<file path="config.mk">
export PLATFORM = ihp-sg13g2
export DESIGN_NAME = rate_controller
export DESIGN_NICKNAME = d
export VERILOG_FILES = /design/src/rtl/rate_ctrl_pkg.sv /design/src/rtl/rate_controller_tick_counter.sv /design/src/rtl/rate_controller.sv
export SDC_FILE = /design/constraint.sdc
export NUM_CORES = 1
export LEC_CHECK = 0
export BUFFER_PORTS_ARGS = -buffer_cell sg13g2_buf_2
export CORE_UTILIZATION = 35
export DETAILED_ROUTE_END_ITERATION = 8
export SYNTH_ARGS = -nofsm -noshare
export SYNTH_HDL_FRONTEND = slang
export SYNTH_SLANG_ARGS = --single-unit
</file>
<file path="constraint.sdc">
create_clock -name clock_in -period 3.8 [get_ports clock_in]
set_clock_uncertainty 0.05 [all_clocks]
set_input_delay 1.14 -clock clock_in [delete_from_list [all_inputs] [get_ports clock_in]]
set_output_delay 1.14 -clock clock_in [all_outputs]
set_load 0.05 [all_outputs]
</file>
<file path="src/rtl/rate_ctrl_pkg.sv">
// Shared types and default parameters for the rate_controller tick generator.
package rate_ctrl_pkg;

  localparam int CNT_W_DEF       = 23;
  localparam int DEFAULT_DIV_DEF = 2500000;

  typedef enum logic [1:0] {
    IDLE = 2'd0,
    RUN  = 2'd1,
    STEP = 2'd2
  } state_e;

endpackage

</file>
<file path="src/rtl/rate_controller_tick_counter.sv">
// Divider counter: counts enabled cycles and flags the wrap when the count reaches div-1.
module tick_counter #(
  parameter int CNT_W = rate_ctrl_pkg::CNT_W_DEF
) (
  input  logic             clock_in,
  input  logic             reset,
  input  logic             enable,
  input  logic             clear,
  input  logic [CNT_W-1:0] div,
  output logic             wrap
);

  localparam logic [CNT_W-1:0] ONE  = {{(CNT_W-1){1'b0}}, 1'b1};
  localparam logic [CNT_W-1:0] ZERO = {CNT_W{1'b0}};

  logic [CNT_W-1:0] cnt_r;

  assign wrap = enable && (cnt_r == (div - ONE));

  // Count register; clear wins over enable so an exit to IDLE always restarts from 0.
  always_ff @(posedge clock_in) begin
    if (reset) begin
      cnt_r <= ZERO;
    end else if (clear) begin
      cnt_r <= ZERO;
    end else if (enable) begin
      cnt_r <= wrap ? ZERO : (cnt_r + ONE);
    end else begin
      cnt_r <= cnt_r;
    end
  end

endmodule

</file>
<file path="src/rtl/rate_controller.sv">
// Programmable tick generator with run/step control and deferred divide-value loads.
// Optional square-wave output clock_out is enabled by defining RATE_CTRL_CLKOUT_EN.
module rate_controller
  import rate_ctrl_pkg::*;
#(
  parameter int CNT_W       = CNT_W_DEF,
  parameter int DEFAULT_DIV = DEFAULT_DIV_DEF
) (
  input  logic             clock_in,
  input  logic             reset,
  input  logic             start,
  input  logic             stop,
  input  logic             step,
  input  logic             load_valid,
  input  logic [CNT_W-1:0] load_value,
  output logic             load_ready,
  output logic             tick,
  output logic             running,
  output logic [15:0]      tick_count
`ifdef RATE_CTRL_CLKOUT_EN
  ,
  output logic             clock_out
`endif
);

  localparam logic [CNT_W-1:0] ONE      = {{(CNT_W-1){1'b0}}, 1'b1};
  localparam logic [CNT_W-1:0] ZERO     = {CNT_W{1'b0}};
  localparam logic [CNT_W-1:0] DIV_INIT = CNT_W'(DEFAULT_DIV);

  state_e           state_r;
  state_e           state_next_s;
  logic [CNT_W-1:0] div_r;
  logic [CNT_W-1:0] div_next_s;
  logic             pend_r;
  logic             pend_next_s;
  logic [CNT_W-1:0] pend_val_r;
  logic [CNT_W-1:0] pend_val_next_s;
  logic             tick_r;
  logic             running_r;
  logic             load_ready_r;
  logic [15:0]      tick_count_r;
  logic             enable_s;
  logic             clear_s;
  logic             wrap_s;
  logic             tick_next_s;
  logic             accept_s;
  logic [CNT_W-1:0] load_clamped_s;

  // Next-state logic; a step leaves STEP in the cycle its tick is visible.
  always_comb begin
    state_next_s = state_r;
    case (state_r)
      IDLE: begin
        if (stop) begin
          state_next_s = IDLE;
        end else if (start) begin
          state_next_s = RUN;
        end else if (step) begin
          state_next_s = STEP;
        end else begin
          state_next_s = IDLE;
        end
      end
      RUN: begin
        if (stop) begin
          state_next_s = IDLE;
        end else begin
          state_next_s = RUN;
        end
      end
      STEP: begin
        if (stop || tick_r) begin
          state_next_s = IDLE;
        end else begin
          state_next_s = STEP;
        end
      end
      default: state_next_s = IDLE;
    endcase
  end

  assign enable_s       = (state_r == RUN) || ((state_r == STEP) && !tick_r);
  assign clear_s        = (state_next_s == IDLE);
  assign tick_next_s    = wrap_s && (state_next_s != IDLE);
  assign accept_s       = load_valid && load_ready_r;
  assign load_clamped_s = (load_value == ZERO) ? ONE : load_value;

  tick_counter #(
    .CNT_W (CNT_W)
  ) u_tick_counter (
    .clock_in (clock_in),
    .reset    (reset),
    .enable   (enable_s),
    .clear    (clear_s),
    .div      (div_r),
    .wrap     (wrap_s)
  );

  // Load path: direct write when idle or leaving, otherwise park until the wrap.
  always_comb begin
    div_next_s      = div_r;
    pend_next_s     = pend_r;
    pend_val_next_s = pend_val_r;
    if (accept_s) begin
      if ((state_r == IDLE) || (state_next_s == IDLE)) begin
        div_next_s = load_clamped_s;
      end else begin
        pend_next_s     = 1'b1;
        pend_val_next_s = load_clamped_s;
      end
    end else if (pend_r && (wrap_s || (state_next_s == IDLE))) begin
      div_next_s  = pend_val_r;
      pend_next_s = 1'b0;
    end else begin
      div_next_s = div_r;
    end
  end

  // State and registered outputs.
  always_ff @(posedge clock_in) begin
    if (reset) begin
      state_r      <= IDLE;
      div_r        <= DIV_INIT;
      pend_r       <= 1'b0;
      pend_val_r   <= ZERO;
      tick_r       <= 1'b0;
      running_r    <= 1'b0;
      load_ready_r <= 1'b1;
      tick_count_r <= 16'd0;
    end else begin
      state_r      <= state_next_s;
      div_r        <= div_next_s;
      pend_r       <= pend_next_s;
      pend_val_r   <= pend_val_next_s;
      tick_r       <= tick_next_s;
      running_r    <= (state_next_s != IDLE);
      load_ready_r <= !pend_next_s;
      tick_count_r <= tick_next_s ? (tick_count_r + 16'd1) : tick_count_r;
    end
  end

  assign tick       = tick_r;
  assign running    = running_r;
  assign load_ready = load_ready_r;
  assign tick_count = tick_count_r;

`ifdef RATE_CTRL_CLKOUT_EN
  logic clock_out_r;

  // Square wave: one toggle per tick, aligned with the tick pulse.
  always_ff @(posedge clock_in) begin
    if (reset) begin
      clock_out_r <= 1'b0;
    end else if (tick_next_s) begin
      clock_out_r <= ~clock_out_r;
    end else begin
      clock_out_r <= clock_out_r;
    end
  end

  assign clock_out = clock_out_r;
`endif

endmodule
</file>
==> metrics <==
I/O Buffers 47; max-fanout violation count 1; WP data required roughly 3.9 ns; final HPWL from detailed placement around 13000 um; Tapcells 0; Residual DRC 0; initial antenna violation count 0; failing checks fanout limit; worst skew pair latency 0.30 ns; CP arrival 2.89 ns; Worst Tran Pin Value 0.437 ns; Initial Util about 36%; share of cells above drive strength 1 around 9%; number of vias per cell 5.74; Power Total roughly 2400 uW; via count 4412; Sink Count ~90; maximum VDD drop about 0.0016 V; Fmax ~360 MHz; die extent in y around 200 um; CP Launch Type flop; power density over cell area 210 nW/um^2; Die Wd roughly 200 um; RSZ-0062 raised after global routing false; Logic pwr share roughly 5.6%; worst hold slack between 0.2 and 0.25 ns; max_cap viols 0; clock tree root buffer cell buf_8; global-route wire length before repair 28100 um; H-Tree Depth 4; die area between 40000 and 50000 um^2; hold_buf cts 0; routed wire length about 17000 um; Min-Delay Path Class reg2reg; Syn Std Cell Area around 9800 um^2; Seq pwr share a little under three fifths; Yosys cell types 35; Leakage Power roughly 1 uW; Crit Path Max Fanout 8; number of global-route vias before repair around 4600; slew margin rel. 82.6%; fill count 1691; pin count of the biggest net entering global routing 17; number of synthesized register bits 91; post-route setup TNS 0 ns; switching power between 300 and 400 uW; remaining global-route overflow 0; Hold Vio Cnt, Final 0; area of the multi-input gates 4740 um^2; fin crit period roughly 2.8 ns; Placed Instance Area 10600 um^2; GR Util All Layers under 10%; initial drt markers between 200 and 250; max-slew violations 0; Clock Power Share 38.7%; clock buffer count from CTS 17; switching portion of total power between 15 and 20%; row count 43; Post-Syn Area per Cell approximately 16 um^2; Crit Path Category reg2reg; Critical Path Sink Type flop; Final #Nets approximately 800; setup bufs post-CTS 0; R2R Setup Slk between 1 and 1.5 ns; register area about 4500 um^2; Detailed Routing Iterations Pass 1 4; ANT cells 0; Cells after Synth 620; Final ANT Viol Nets 0; setup violators final 0; Pint 2000 uW; CTS tree built; Design Area, Final between 10000 and 15000 um^2; status finished with violations; IO Count 48; dpl cells about 750; Core Area ~27000 um^2; WL/cell 22.3 um; Longest Clk Path Bufs 2; gp weighted congestion 0.484; Seq/Total Area, Yosys 45.5%; PostCTS Resize Cnt 0; Area growth syn-to-layout 16.6%; clock-pin transition on the worst setup and hold timing paths about 0.030 ns; crit share post-route between 70 and 80%; Non-Filler Instances between 700 and 800; yosys warns 1
per-layer routing:
layer / share of wire, % / wire (um) / GRT usage, %
Metal2: 55 / 9490 / 14.5
Metal3: 43 / 7370 / 8.98
Metal4: 1.8 / 313 / 0.108
Metal5: 0 / 0 / 0
layout by cell type (no fill, tap or decap), types with 25 or more instances in the layout:
| cell | count |
|---|---|
| a21oi_1 | 37 |
| buf_1 | 39 |
| and2_1 | 36 |
| nand2_1 | 62 |
| a221oi_1 | 25 |
| xnor2_1 | 26 |
| nor3_1 | 56 |
| o21ai_1 | 25 |
| dfrbpq_1 | 91 |
| buf_2 | 47 |
| tiehi | 91 |
| nor2_1 | 57 |
sequential cells by signal, summed over array words and instances (netlist names):
signal                cells
pend_val_r               23
state_r                   2
running                   1
pend_r                    1
u_tick_counter.cnt_r     23
tick                      1
div_r                    23
load_ready                1
tick_count               16
synthesized netlist by cell type:
master	n	share of area, %
a21o_1	2	0.26
a21oi_1	37	3.4
a21oi_2	1	0.15
a221oi_1	25	3.7
a22oi_1	4	0.44
and2_1	36	3.3
and3_1	3	0.39
and4_1	7	1.0
and4_2	1	0.17
buf_1	39	2.9
buf_16	2	0.93
buf_2	2	0.19
buf_4	2	0.30
buf_8	4	0.96
dfrbpq_1	91	46
inv_1	14	0.78
mux2_1	13	2.4
nand2_1	62	4.6
nand2b_1	4	0.37
nand3_1	13	1.2
nand3b_1	2	0.26
nand4_1	15	1.7
nor2_1	57	4.2
nor2b_1	20	1.9
nor3_1	56	5.2
nor3_2	1	0.17
nor4_1	16	1.8
nor4_2	2	0.44
o21ai_1	25	2.3
or2_1	3	0.28
or3_1	10	1.3
or4_1	6	0.89
tiehi	1	0.074
xnor2_1	26	3.9
xor2_1	18	2.7
cell type report:
class	instances	area share, %
multi-input cells	465	41.5
flip-flops and latches	91	39.0
clock buffers	17	6.56
repair buffers	86	6.21
tie cells	91	5.78
inverters	14	0.667
clock inverters	5	0.238
worst max-delay path: stages (launching register included):
cell      delay [ns]
dfrbpq_1        0.25
nor4_2          0.36
and4_2          0.31
a21oi_2         0.08
or4_1           0.22
a221oi_1        0.40
nand4_1         0.36
buf_1           0.20
buf_1           0.16
a221oi_1        0.18
o21ai_1         0.07
power by group through the flow:
stage	logic [uW]	registers, uW	clock network [uW]
6_report	135	1340	929
5_1_grt	152	1340	982
4_1_cts	134	1340	948
3_5_place_dp	133	1350	0
3_3_place_gp	131	1350	0
2_1_floorplan	103	1340	0
path summary, 6_finish.rpt:
kind | from | endpoint | cells past startpoint
hold reg to reg | pend_val_r[2] | pend_val_r[2] | 2
setup / recovery | div_r[4] | div_r[17] | 10
hold / removal | pend_val_r[2] | pend_val_r[2] | 2
setup reg to reg | div_r[4] | div_r[17] | 10
cells by family (layout without fill, tap and decap cells):
kind of cell / count (synthesis) / after routing / share of synthesized area [%]
and+or+nand+nor: 314 / 314 / 29.1
muxes: 13 / 13 / 2.41
DFF: 91 / 91 / 45.5
buffers and inverters: 63 / 122 / 6.04
AOI/OAI and AO/OA: 94 / 94 / 10.3
xor gates and xnor gates: 44 / 44 / 6.52
other: 1 / 91 / 0.0741
metrics by stage:
| stage | utilization [%] | worst slack [ns] |
|---|---|---|
| after floorplan | - | 1.42 |
| after global placement | 39.3 | 0.929 |
| after detailed placement | 39.3 | 0.869 |
| after CTS | 42.2 | 1.02 |
| after global routing | 42.2 | 0.774 |
| final | 42.2 | 1.03 |
Power figures use the tool's default switching activity.
